<file path="config.mk">
export PLATFORM = asap7
export DESIGN_NAME = hazard_stall_unit
export DESIGN_NICKNAME = d
export VERILOG_FILES = /design/src/rtl/hazard_stall_unit.sv
export SDC_FILE = /design/constraint.sdc
export NUM_CORES = 1
export LEC_CHECK = 0
export CORE_MARGIN = 1
export CORE_UTILIZATION = 59
export CORNER = BC
export CTS_CLUSTER_SIZE = 12
export DETAILED_ROUTE_END_ITERATION = 8
export DONT_BUFFER_PORTS = 1
export GPL_TIMING_DRIVEN = 0
export PLACE_DENSITY = 0.86
export RECOVER_POWER = 100
export SYNTH_ARGS = -nofsm -noshare
export SYNTH_HDL_FRONTEND = slang
export SYNTH_SLANG_ARGS = --single-unit
</file>
<file path="constraint.sdc">
# times in ps, capacitances in fF
create_clock -name Clk -period 700 [get_ports Clk]
set_input_delay 105 -clock Clk [delete_from_list [all_inputs] [get_ports Clk]]
set_output_delay 105 -clock Clk [all_outputs]
set_load 2 [all_outputs]
</file>
<file path="src/rtl/hazard_stall_unit.sv">
// -----------------------------------------------------------------------------
// hazard_stall_unit
//
// ID-stage hazard controller for a 5-stage MIPS pipeline. It handles the
// hazards that operand forwarding cannot resolve:
//   * load-use   : an ID/EX load feeds a source of the IF/ID instruction
//   * branch in ID: beq/bne compares in ID, so an operand still being
//                   produced in EX (ALU result) or MEM (load data) must
//                   be waited for
//   * multiply   : a multi-cycle multiply occupies EX for MUL_LAT cycles
//
// A two-state FSM (RUN / MUL) tracks multiply occupancy of EX. A saturating
// counter records every cycle in which the PC is held.
//
// Parameters:
//   MUL_LAT  cycles a multiply occupies EX (1..16); MUL_LAT-1 stall cycles
//   CNT_W    width of StallCount
//
// Ports:
//   Clk, Rst        clock (rising edge), synchronous active-high reset
//   Rs_IFID, Rt_IFID, UsesRt_IFID   source operands of the IF/ID instruction
//   Branch_ID, BranchTaken_ID       branch in ID and its comparator result
//   MemRead_IDEX, RegWrite_IDEX, Rd_IDEX, MulStart_IDEX  ID/EX instruction
//   MemRead_EXMEM, Rd_EXMEM         EX/MEM instruction
//   PCWrite, IFIDWrite, IDEXWrite   active-high pipeline enables
//   IDEX_Bubble, EXMEM_Bubble       zero control of the next ID/EX, EX/MEM
//   IFID_Flush                      replace IF/ID with a nop on next edge
//   StallCount                      saturating count of PC-hold cycles
// -----------------------------------------------------------------------------
module hazard_stall_unit #(
    parameter int MUL_LAT = 4,
    parameter int CNT_W   = 16
) (
    input  logic             Clk,
    input  logic             Rst,
    input  logic [4:0]       Rs_IFID,
    input  logic [4:0]       Rt_IFID,
    input  logic             UsesRt_IFID,
    input  logic             Branch_ID,
    input  logic             BranchTaken_ID,
    input  logic             MemRead_IDEX,
    input  logic             RegWrite_IDEX,
    input  logic [4:0]       Rd_IDEX,
    input  logic             MulStart_IDEX,
    input  logic             MemRead_EXMEM,
    input  logic [4:0]       Rd_EXMEM,
    output logic             PCWrite,
    output logic             IFIDWrite,
    output logic             IDEXWrite,
    output logic             IDEX_Bubble,
    output logic             EXMEM_Bubble,
    output logic             IFID_Flush,
    output logic [CNT_W-1:0] StallCount
);

    // Remaining-stall counter is wide enough for MUL_LAT-2 up to 14.
    localparam int MC_W = 4;

    // Value loaded when a multiply enters EX; only meaningful for MUL_LAT>=2.
    localparam logic [MC_W-1:0] MUL_INIT =
        (MUL_LAT >= 2) ? MC_W'(MUL_LAT - 2) : '0;

    // A single-cycle multiply fits in EX like any ALU op, so it never stalls.
    localparam bit MUL_STALLS = (MUL_LAT >= 2);

    localparam logic [CNT_W-1:0] CNT_MAX = '1;

    typedef enum logic {
        ST_RUN = 1'b0,
        ST_MUL = 1'b1
    } state_t;

    // -------------------------------------------------------------------------
    // State
    // -------------------------------------------------------------------------
    state_t            state_q, state_d;
    logic [MC_W-1:0]   mcnt_q,  mcnt_d;
    logic [CNT_W-1:0]  count_q, count_d;

    // -------------------------------------------------------------------------
    // Operand match terms. Register $zero is never a real dependency, and Rt
    // only counts when the IF/ID instruction actually reads it as a source.
    // -------------------------------------------------------------------------
    logic src_idex;
    logic src_exmem;

    always_comb begin
        src_idex  = 1'b0;
        src_exmem = 1'b0;

        if (Rd_IDEX != 5'd0) begin
            if (Rd_IDEX == Rs_IFID)
                src_idex = 1'b1;
            if (UsesRt_IFID && (Rd_IDEX == Rt_IFID))
                src_idex = 1'b1;
        end

        if (Rd_EXMEM != 5'd0) begin
            if (Rd_EXMEM == Rs_IFID)
                src_exmem = 1'b1;
            if (UsesRt_IFID && (Rd_EXMEM == Rt_IFID))
                src_exmem = 1'b1;
        end
    end

    // -------------------------------------------------------------------------
    // Hazard terms
    //   hz_lu  : load in EX feeds ID (one cycle until data reaches MEM/WB fwd)
    //   hz_br1 : ALU result in EX feeds a branch comparing in ID
    //   hz_br2 : load in MEM feeds a branch comparing in ID
    // A load followed by a dependent branch hits hz_lu then hz_br2.
    // -------------------------------------------------------------------------
    logic hz_lu;
    logic hz_br1;
    logic hz_br2;
    logic hz_any;

    always_comb begin
        hz_lu  = MemRead_IDEX && src_idex;
        hz_br1 = Branch_ID && RegWrite_IDEX && !MemRead_IDEX && src_idex;
        hz_br2 = Branch_ID && MemRead_EXMEM && src_exmem;
        hz_any = hz_lu || hz_br1 || hz_br2;
    end

    // -------------------------------------------------------------------------
    // Next-state and output logic
    // -------------------------------------------------------------------------
    logic mul_stall;

    always_comb begin
        // Defaults: pipeline flows freely, state held.
        state_d      = state_q;
        mcnt_d       = mcnt_q;
        mul_stall    = 1'b0;

        PCWrite      = 1'b1;
        IFIDWrite    = 1'b1;
        IDEXWrite    = 1'b1;
        IDEX_Bubble  = 1'b0;
        EXMEM_Bubble = 1'b0;
        IFID_Flush   = 1'b0;

        unique case (state_q)
            ST_RUN: begin
                if (MulStart_IDEX && MUL_STALLS) begin
                    mul_stall = 1'b1;
                    state_d   = ST_MUL;
                    mcnt_d    = MUL_INIT;
                end
            end
            ST_MUL: begin
                if (mcnt_q != '0) begin
                    mul_stall = 1'b1;
                    mcnt_d    = mcnt_q - 1'b1;
                end else begin
                    // Last EX cycle of the multiply: the held MulStart_IDEX
                    // belongs to the finishing multiply, so it is not
                    // re-examined here; only the ordinary RUN rules apply.
                    state_d = ST_RUN;
                end
            end
            default: begin
                state_d = ST_RUN;
                mcnt_d  = '0;
            end
        endcase

        if (mul_stall) begin
            // Freeze everything up to ID/EX and feed bubbles into MEM while
            // the multiply keeps EX busy. Load/branch hazards and the branch
            // flush are deferred until EX frees up.
            PCWrite      = 1'b0;
            IFIDWrite    = 1'b0;
            IDEXWrite    = 1'b0;
            EXMEM_Bubble = 1'b1;
        end else if (hz_any) begin
            // Hold IF and ID, push a bubble into EX. The branch comparator
            // has stale operands this cycle, so BranchTaken_ID is ignored.
            PCWrite     = 1'b0;
            IFIDWrite   = 1'b0;
            IDEX_Bubble = 1'b1;
        end else begin
            IFID_Flush = Branch_ID && BranchTaken_ID;
        end

        // Reset overrides everything so the pipeline sees clean enables.
        if (Rst) begin
            PCWrite      = 1'b1;
            IFIDWrite    = 1'b1;
            IDEXWrite    = 1'b1;
            IDEX_Bubble  = 1'b0;
            EXMEM_Bubble = 1'b0;
            IFID_Flush   = 1'b0;
        end
    end

    // -------------------------------------------------------------------------
    // Stall performance counter: counts PC-hold cycles, saturating.
    // -------------------------------------------------------------------------
    always_comb begin
        count_d = count_q;
        if (!PCWrite && (count_q != CNT_MAX))
            count_d = count_q + 1'b1;
    end

    // -------------------------------------------------------------------------
    // Registers
    // -------------------------------------------------------------------------
    always_ff @(posedge Clk) begin
        if (Rst) begin
            state_q <= ST_RUN;
            mcnt_q  <= '0;
            count_q <= '0;
        end else begin
            state_q <= state_d;
            mcnt_q  <= mcnt_d;
            count_q <= count_d;
        end
    end

    assign StallCount = count_q;

endmodule

</file>
==> summary.md, run 1 <==
| Metric | Value |
|---|---|
| Final period utilization | 55.9% |
| Hold bufs inserted after CTS | 0 |
| Worst r2r src | mcnt_q[0]$_SDFFE_PP0P_ |
| Post-DP Area | 24.2 sq um |
| Setup violators final | 0 |
| I/O Buffers | 0 |
| Layout area overhead | 5.15% |
| Mapped Avg Cell Area | 0.129 sq um |
| Total of max-cap violations | 0 |
| Diode count | 0 |
| Crit. End Element | primary output |
| Synth Cell Area | 22.9 sq um |
| Mapped Cells | 178 |
| RSZ-0062 raised after global routing | false |
| Pleak | 15.0 nW |
| GRT overflow | 0 |
| Filler cell count | 188 |
| Achievable frequency | 2.56 GHz |
| Synth Warn # | 1 |
| Fin Setup TNS | 0 ps |
| Post-CTS Setup Bufs | 0 |
| Crit path DAT | 286 ps |
| Yosys cell types | 36 |
| Crit path max fanout | 11 |
| Die Height | 8.23 microns |
| #FFs+latches synth | 21 |
| Final hold violation count | 0 |
| Rows | 22 |
| Num CTS Buffers | 3 |
| R2R Path End | StallCount[14]$_SDFFE_PP0P_ |
| CTS tree | built |
| DR vias | 1604 |
| Hold WS | 42.7 ps |
| Fin Clk Skew | 2.47 ps |
| Worst-margin pin slew | 63.5 ps |
| Worst-case clock buffer depth | 2 |
| DR WL M4 | 56 microns |
| Worst hold path type | reg2reg |
| H-tree depth | 1 |
| Worst-path clk slew | 26 ps |
| Final net count | 212 |
| Commonest non-fill, non-tap cell in the layout | INVx1 |
| TritonCTS Sinks | 21 |
| Initial Util | 62.7% |
| Hold endpoint | StallCount[14]$_SDFFE_PP0P_ |
| Total Routing Usage GR | 8.14% |
| Worst EP required | 595 ps |
| Dpl cells | 222 |
| Design Area, Final | 24.1 sq um |
| # resized after CTS | 0 |
| M2 usage | 16.2% |
| Core Area | 36.6 sq um |
| R2R Setup Slk | 428 ps |
| Fin cells | 226 |
| Initial DRT Pass Iterations | 2 |
| Final Util | 65.9% |
| Root Driver | BUFx2 |
| CP startpoint kind | register |
| Busiest grt layer | M3 |
| Worst-Skew Late Latency | 35 ps |
| Via density | 7.10 |
| Iter 0 DRT Violations | 33 |
| Share of cells above drive strength 1 | 34.1% |
| Min Clock Period, post-route | 391 ps |
| PD cells | 4130 nW/um^2 |
| Slew Limit Fails | 0 |
| Antenna viol nets, final | 0 |
| Chip width | 8.23 microns |
| Pin count of the biggest net entering global routing | 12 |
| IO Pins | 51 |
| DP Wirelength | 360 microns |
| M2 WL | 146 microns |
| Status | finished, final reports clean |
| Die ar. | 67.8 sq um |
| Slew HR | 80.1% |
| Most frequent cells in the layout | INVx1, DFFHQNx1, XNOR2x2 |
| Syn nets | 207 |
| Routed M3 length | 207 microns |
| Grt M4 use | 4.36% |
| GP Congestion | 0.514 |
| DR DRC count | 0 |
| M3 usage | 16.3% |
| Worst R2R Path Depth | 10 |
| Total wire length | 438 microns |
| Crit Path Class | reg2out |
| IR drop worst, VDD | 0.00116 V |
| Worst Hold Depth | 1 |
| HP Start | StallCount[15]$_SDFFE_PP0P_ |
| Vias in the first global route | 1653 |
| Sequential fraction of the synthesis area | 26.7% |
| WL/cell | 1.94 microns |
| First-pass GRT wire length | 711 microns |
cell usage after synthesis, drive strengths merged:
cell    count  share of area (%)
XOR2        1               0.70
OA211       6                3.1
AOI221      1               0.89
AO21       11                4.2
AND5        5                3.3
XNOR2      18                 13
OR4         5                2.4
OR3        10                4.0
AND2        6                2.3
OA21        3                1.3
AND3       11                4.3
OR2         4                1.5
OAI21       3                1.5
NOR3        1               0.70
DFFHQN     21                 27
BUF        10                4.0
AO31        5                5.1
AOI21       3                1.5
AOI22       2                1.3
OA31        2                1.9
AO221       2                1.3
INV        25                5.0
OR5         3                1.6
AOI211      3                2.3
AND4        2               0.89
NAND2       7                2.7
NOR2        8                3.1
flip-flops by register name (all words and copies together), names as in the netlist:
signal,flops
StallCount,16
state_q,1
mcnt_q,4
how the worst max path moves through the flow:
stage | from | end | slack [ps] | cells after the start
2_1_floorplan | Rs_IFID[0] | PCWrite | 341 | 8
3_3_place_gp | Rd_EXMEM[3] | PCWrite | 334 | 8
3_5_place_dp | Rd_EXMEM[3] | PCWrite | 332 | 8
4_1_cts | mcnt_q[0]$_SDFFE_PP0P_ | PCWrite | 331 | 9
5_1_grt | mcnt_q[0]$_SDFFE_PP0P_ | PCWrite | 299 | 9
6_report | mcnt_q[0]$_SDFFE_PP0P_ | PCWrite | 309 | 9
critical path, stage by stage, from the launching register on:
cell and delay [ps]:
DFFHQNx1 52, AND3x1 32, NAND2x1 17, OA211x2 26
BUFx2 18, AO221x1 23, BUFx2 23, INVx4 8
BUFx2 28, BUFx2 22
cells by family after synthesis:
logic type | share of synthesized area (%)
compound gates | 24.4
buf+inv | 8.97
simple gates | 26.7
flops | 26.7
xor+xnor | 13.3
per-layer routing:
layer	vias to the layer above	part of all wire [%]
M1	631	-
M2	828	33
M3	118	47
M4	27	13
M5	0	6.4
M6	0	0
M7	-	0
area by class of cell:
cell class	count	area (sq um)	share of cell area [%]
Clock buffer	4	0.292	1.21
Buffer	10	0.744	3.09
Inverter	25	1.14	4.72
Sequential cell	21	6.12	25.4
Tap cell	44	1.28	5.32
Multi-Input combinational cell	122	14.5	60.3
where the power goes:
group	internal (mW)	total (mW)	leakage [nW]	switching [mW]
combinational	0.0145	0.0292	11.4	0.0147
clock	0.00766	0.0214	0.174	0.0137
sequential	0.0471	0.0488	3.45	0.00167
metrics by stage:
| stage | power [mW] | worst slack (ps) |
|---|---|---|
| 6_report | 0.0994 | 309 |
| 4_1_cts | 0.101 | 331 |
| 3_5_place_dp | 0.0806 | 332 |
| 3_3_place_gp | 0.0801 | 334 |
| 5_1_grt | 0.102 | 299 |
| 2_1_floorplan | 0.0782 | 341 |
Note: power is estimated with default switching activity, not from simulation.
==> run 2, diff against run 1 <==
--- a/config.mk
+++ b/config.mk
@@ -6,13 +6,13 @@
 export NUM_CORES = 1
 export LEC_CHECK = 0
 export CORE_MARGIN = 1
-export CORE_UTILIZATION = 59
+export CORE_UTILIZATION = 57
 export CORNER = BC
 export CTS_CLUSTER_SIZE = 12
 export DETAILED_ROUTE_END_ITERATION = 8
 export DONT_BUFFER_PORTS = 1
 export GPL_TIMING_DRIVEN = 0
-export PLACE_DENSITY = 0.86
+export PLACE_DENSITY = 0.87
 export RECOVER_POWER = 100
 export SYNTH_ARGS = -nofsm -noshare
 export SYNTH_HDL_FRONTEND = slang
==> constraint.sdc (replaced) <==
# times in ps, capacitances in fF
create_clock -name Clk -period 331 [get_ports Clk]
set_input_delay 49.65 -clock Clk [delete_from_list [all_inputs] [get_ports Clk]]
set_output_delay 49.65 -clock Clk [all_outputs]
set_load 2 [all_outputs]
==> run 2 against run 1 <==
Effect of this change:
- cell count is 0.88% higher
- clock skew is 0.13 ps lower
- non-clock buffer count stayed put
- first-iteration DRC count is 6.1% lower
- sequential power is 110% higher
- total power is 110% higher
- hold slack worse by 9.9 ps
- setup slack worse by 290 ps
- die area is 2.7% higher
- clock power is 110% higher
- sequential share of layout area is 0.17 points lower
- critical endpoint unchanged
==> summary.md, run 2 (same netlist as run 1, synthesis figures left out) <==
| Metric | Value |
|---|---|
| Status | finished, final reports clean |
| # resized after CTS | 0 |
| Most frequent cells in the layout | INVx1, DFFHQNx1, XNOR2x2 |
| DR WL M4 | 69 microns |
| Worst hold path type | in2reg |
| H-tree depth | 1 |
| Crit. End Element | primary output |
| Via density | 7.11 |
| Worst-margin pin slew | 61.7 ps |
| First-pass GRT wire length | 722 microns |
| Slowest CP cell | DFFHQNx1 |
| Pin count of the biggest net entering global routing | 12 |
| GP Congestion | 0.551 |
| Initial Util | 58.9% |
| Routed M3 length | 221 microns |
| Total wire length | 452 microns |
| Worst EP required | 281 ps |
| Most used cell, CP | BUFx4f |
| WL/cell | 1.98 microns |
| Design Area, Final | 24.3 sq um |
| Worst-case clock buffer depth | 2 |
| M2 WL | 145 microns |
| Chip width | 8.34 microns |
| TritonCTS Sinks | 21 |
| Iter 0 DRT Violations | 31 |
| Total of max-cap violations | 0 |
| Final net count | 212 |
| I/O Buffers | 0 |
| Pleak | 15.2 nW |
| CP Cell Sequence | AND3x1 > NAND2x1 > OA211x2 > BUFx4f > AO221x1 > BUFx3 > INVx4 > BUFx4f > BUFx2 |
| DP Wirelength | 380 microns |
| PD cells | 8690 nW/um^2 |
| Crit path DAT | 265 ps |
| Share of cells above drive strength 1 | 34.1% |
| Worst-path clk slew | 25 ps |
| CTS tree | built |
| Root Driver | BUFx2 |
| DR DRC count | 0 |
| RSZ-0062 raised after global routing | false |
| Num CTS Buffers | 3 |
| Antenna viol nets, final | 0 |
| Post-CTS Setup Bufs | 0 |
| Die Height | 8.34 microns |
| Slew Limit Fails | 0 |
| Total Routing Usage GR | 8.15% |
| Hold bufs inserted after CTS | 0 |
| Max reg flops | 16 |
| Core Area | 38.9 sq um |
| Diode count | 0 |
| Crit path max fanout | 11 |
| GRT overflow | 0 |
| Slew HR | 80.7% |
| IR drop worst, VDD | 0.00287 V |
| Initial DRT Pass Iterations | 4 |
| Crit Path Class | reg2out |
| Fin Setup TNS | 0 ps |
| Post-DP Area | 24.3 sq um |
| Final period utilization | 94.9% |
| Hold WS | 32.7 ps |
| Vias in the first global route | 1647 |
| CP startpoint kind | register |
| Final hold violation count | 0 |
| Worst-Skew Late Latency | 34 ps |
| Setup violators final | 0 |
| Die ar. | 69.6 sq um |
| Rows | 23 |
| CP max stage delay | 52 ps |
| Fin Clk Skew | 2.34 ps |
| Min Clock Period, post-route | 314 ps |
| IO Pins | 51 |
| DR vias | 1620 |
| Highest metal used | M5 |
| Commonest non-fill, non-tap cell in the layout | INVx1 |
| Layout area overhead | 5.85% |
| Achievable frequency | 3.18 GHz |
-- run 2: changes by cell type in the layout (fill, tap and decap cells not counted) --
cell,change
BUFx3,+1
BUFx4f,+2
BUFx2,-3
-- run 2: cell type report --
cell class              instances  area [sq um]
plain buffers                  10         0.846
clock buffers                   4         0.292
fillers                       211          14.6
inverters                      25          1.14
multi-input cells             122          14.5
flip-flops and latches         21          6.12
well taps                      46          1.34
-- run 2: report_power, final --
part	internal, mW	switching [mW]	leakage, nW
clock network	0.0162	0.0287	0.174
logic	0.0317	0.0313	11.5
registers	0.0996	0.00345	3.45
total	0.148	0.0634	15.2
-- run 2: final timing paths --
check / startpoint / to / slack, ps / depth (start not counted)
hold reg to reg: mcnt_q[3]$_SDFFE_PP0P_ / mcnt_q[3]$_SDFFE_PP0P_ / 42 / 1
setup reg to reg: StallCount[1]$_SDFFE_PP0P_ / StallCount[11]$_SDFFE_PP0P_ / 66 / 7
hold / removal: Rst / mcnt_q[1]$_SDFFE_PP0P_ / 33 / 2
setup / recovery: mcnt_q[0]$_SDFFE_PP0P_ / PCWrite / 17 / 9
-- run 2: metal layers --
metal	vias up	global-route usage, %
M1	631	-
M2	854	14.2
M3	115	17.7
M4	20	5.38
M5	0	2.35
M6	0	0
M7	-	0
-- run 2: worst max-delay path, delay by kind of cell (launching register included) --
kind                   cells  cell delay [ps]
and+or+nand+nor            2               47
buffers and inverters      5               80
AOI/OAI and AO/OA          2               49
DFF                        1               52
-- run 2: metrics by stage --
stage | util (%) | power [mW] | setup WS [ps] | instances
finish | 62.4 | 0.211 | 16.8 | 228
CTS | 63.1 | 0.212 | 20.3 | 228
global route | 62.4 | 0.216 | 8.65 | 228
global placement | 62.4 | 0.169 | 63.8 | 224
detailed placement | 62.4 | 0.170 | 61.8 | 224
floorplan | - | 0.165 | 72.5 | 178
==> run 3, diff against run 2 <==
--- a/config.mk
+++ b/config.mk
@@ -6,13 +6,13 @@
 export NUM_CORES = 1
 export LEC_CHECK = 0
 export CORE_MARGIN = 1
-export CORE_UTILIZATION = 57
+export CORE_UTILIZATION = 55
 export CORNER = BC
 export CTS_CLUSTER_SIZE = 12
 export DETAILED_ROUTE_END_ITERATION = 8
 export DONT_BUFFER_PORTS = 1
 export GPL_TIMING_DRIVEN = 0
-export PLACE_DENSITY = 0.87
+export PLACE_DENSITY = 0.85
 export RECOVER_POWER = 100
 export SYNTH_ARGS = -nofsm -noshare
 export SYNTH_HDL_FRONTEND = slang
==> run 3 against run 2 <==
Effect of this change:
- critical path depth unchanged
- cell count is the same
- non-clock buffer count did not move
- fmax is 0.35% lower
- combinational power about the same
- die area rose by 2.8%
- critical path type unchanged
- highest routed layer unchanged
==> summary.md, run 3 (same netlist as run 1, synthesis figures left out) <==
| Metric | Value |
|---|---|
| Status | finished, final reports clean |
| Worst-Skew Late Latency | 34 ps |
| # resized after CTS | 0 |
| DR WL M4 | 70 microns |
| IR drop worst, VDD | 0.00277 V |
| Design Area, Final | 24.3 sq um |
| R2R Path End | StallCount[11]$_SDFFE_PP0P_ |
| Slew Limit Fails | 0 |
| I/O Buffers | 0 |
| Commonest non-fill, non-tap cell in the layout | INVx1 |
| CP Cell Sequence | AND3x1 > NAND2x1 > OA211x2 > BUFx4f > AO221x1 > BUFx3 > INVx4 > BUFx4f > BUFx2 |
| Total Routing Usage GR | 7.76% |
| Achievable frequency | 3.17 GHz |
| Total wire length | 435 microns |
| CTS tree | built |
| Bufs and invs on worst path | 5 |
| Diode count | 0 |
| Post-DP Area | 24.3 sq um |
| Hold bufs inserted after CTS | 0 |
| Setup violators final | 0 |
| Psw | 0.0635 mW |
| Root Driver | BUFx2 |
| DR DRC count | 0 |
| Worst Hold Depth | 2 |
| Max reg flops | 16 |
| WL/cell | 1.91 microns |
| CP startpoint kind | register |
| P_int | 0.148 mW |
| Most used cell, CP | BUFx4f |
| Routed M3 length | 206 microns |
| Die ar. | 71.5 sq um |
| Via density | 7.03 |
| Pin count of the biggest net entering global routing | 12 |
| Worst EP required | 281 ps |
| GP Congestion | 0.547 |
| Iter 0 DRT Violations | 11 |
| IO Pins | 51 |
| Initial Util | 57.4% |
| DR vias | 1602 |
| Worst-case clock buffer depth | 2 |
| Vias in the first global route | 1648 |
| Antenna viol nets, final | 0 |
| Worst R2R Path Depth | 7 |
| Worst-path clk slew | 26 ps |
| Final Util | 60.8% |
| Final period utilization | 95.3% |
| Die Height | 8.46 microns |
| Sequential share of power | 48.8% |
| Crit. End Element | primary output |
| GRT overflow | 0 |
| Fin Clk Skew | 2.40 ps |
| PD cells | 8700 nW/um^2 |
| Sw Share | 30.1% |
| DP Wirelength | 372 microns |
| Num CTS Buffers | 3 |
| Total power | 0.211 mW |
| RSZ-0062 raised after global routing | false |
| Worst-margin pin slew | 62.8 ps |
| TritonCTS Sinks | 21 |
| Largest delay contributor family on the critical path | buffers and inverters |
| Final hold violation count | 0 |
| Slowest CP cell | DFFHQNx1 |
| Pleak | 15.2 nW |
| Hold endpoint | mcnt_q[1]$_SDFFE_PP0P_ |
| Final net count | 212 |
| Post-CTS Setup Bufs | 0 |
| H-tree depth | 1 |
| Share of cells above drive strength 1 | 34.1% |
| Core Area | 39.9 sq um |
| Rows | 23 |
| Crit Path Class | reg2out |
| Worst hold path type | in2reg |
| Initial DRT Pass Iterations | 3 |
| Crit path DAT | 266 ps |
| Most frequent cells in the layout | INVx1, DFFHQNx1, XNOR2x2 |
| R2R Setup Slk | 65 ps |
| Setup ws final | 15.7 ps |
| Post-place setup slack | 61.5 ps |
| M2 WL | 137 microns |
| HP Start | Rst |
| Total of max-cap violations | 0 |
| Highest metal used | M5 |
| Slew HR | 80.4% |
| CP max stage delay | 52 ps |
| Logic pwr share | 29.8% |
| First-pass GRT wire length | 697 microns |
| Min Clock Period, post-route | 315 ps |
| Clk pwr share | 21.4% |
| Worst r2r src | StallCount[1]$_SDFFE_PP0P_ |
| Crit path max fanout | 11 |
| Fin Setup TNS | 0 ps |
| Layout area overhead | 5.85% |
| Chip width | 8.46 microns |
==> run 3: cell counts in the layout (fill, tap and decap cells not counted) <==
No cell type changed its count.
==> run 3: per-layer routing <==
layer,vias to the layer above,track usage [%]
M3,125,16.6
M1,631,-
M5,0,2.71
M7,-,0
M2,827,13.4
M4,19,5.22
M6,0,0
==> run 3: final cells by class <==
type                       count  area [sq um]
fill                         188          15.6
buffer                        10         0.846
sequential                    21          6.12
multi-input combinational    122          14.5
tap                           46          1.34
clock buffer                   4         0.292
inverter                      25          1.14
==> run 3: metrics by stage <==
stage / hold WS [ps] / instances
2_1_floorplan: 39.2 / 178
3_3_place_gp: 40.7 / 224
3_5_place_dp: 40.9 / 224
4_1_cts: 32.8 / 228
5_1_grt: 32.9 / 228
6_report: 33.2 / 228
==> run 3: how the worst max path moves through the flow <==
stage / from / slack (ps) / cells after the start / endpoint
final: mcnt_q[0]$_SDFFE_PP0P_ / 16 / 9 / PCWrite
after global routing: mcnt_q[0]$_SDFFE_PP0P_ / 9 / 9 / PCWrite
after CTS: mcnt_q[0]$_SDFFE_PP0P_ / 20 / 9 / PCWrite
after detailed placement: mcnt_q[0]$_SDFFE_PP0P_ / 62 / 9 / PCWrite
after global placement: mcnt_q[0]$_SDFFE_PP0P_ / 64 / 9 / PCWrite
after floorplan: mcnt_q[0]$_SDFFE_PP0P_ / 73 / 9 / PCWrite
==> run 3: power by group through the flow <==
stage / Sequential, mW / Combinational (mW) / Clock (mW)
floorplan: 0.107 / 0.0589 / 0
CTS: 0.103 / 0.0635 / 0.0450
global route: 0.103 / 0.0653 / 0.0477
detailed placement: 0.107 / 0.0634 / 0
global placement: 0.107 / 0.0624 / 0
finish: 0.103 / 0.0629 / 0.0451
==> run 3: worst reg2reg max path, delay by kind of cell (launching register included) <==
family	cells	stage delay [ps]
flip-flops	1	55
AO/OA/AOI/OAI	2	42
AND/OR/NAND/NOR	4	149
buffers and inverters	1	22
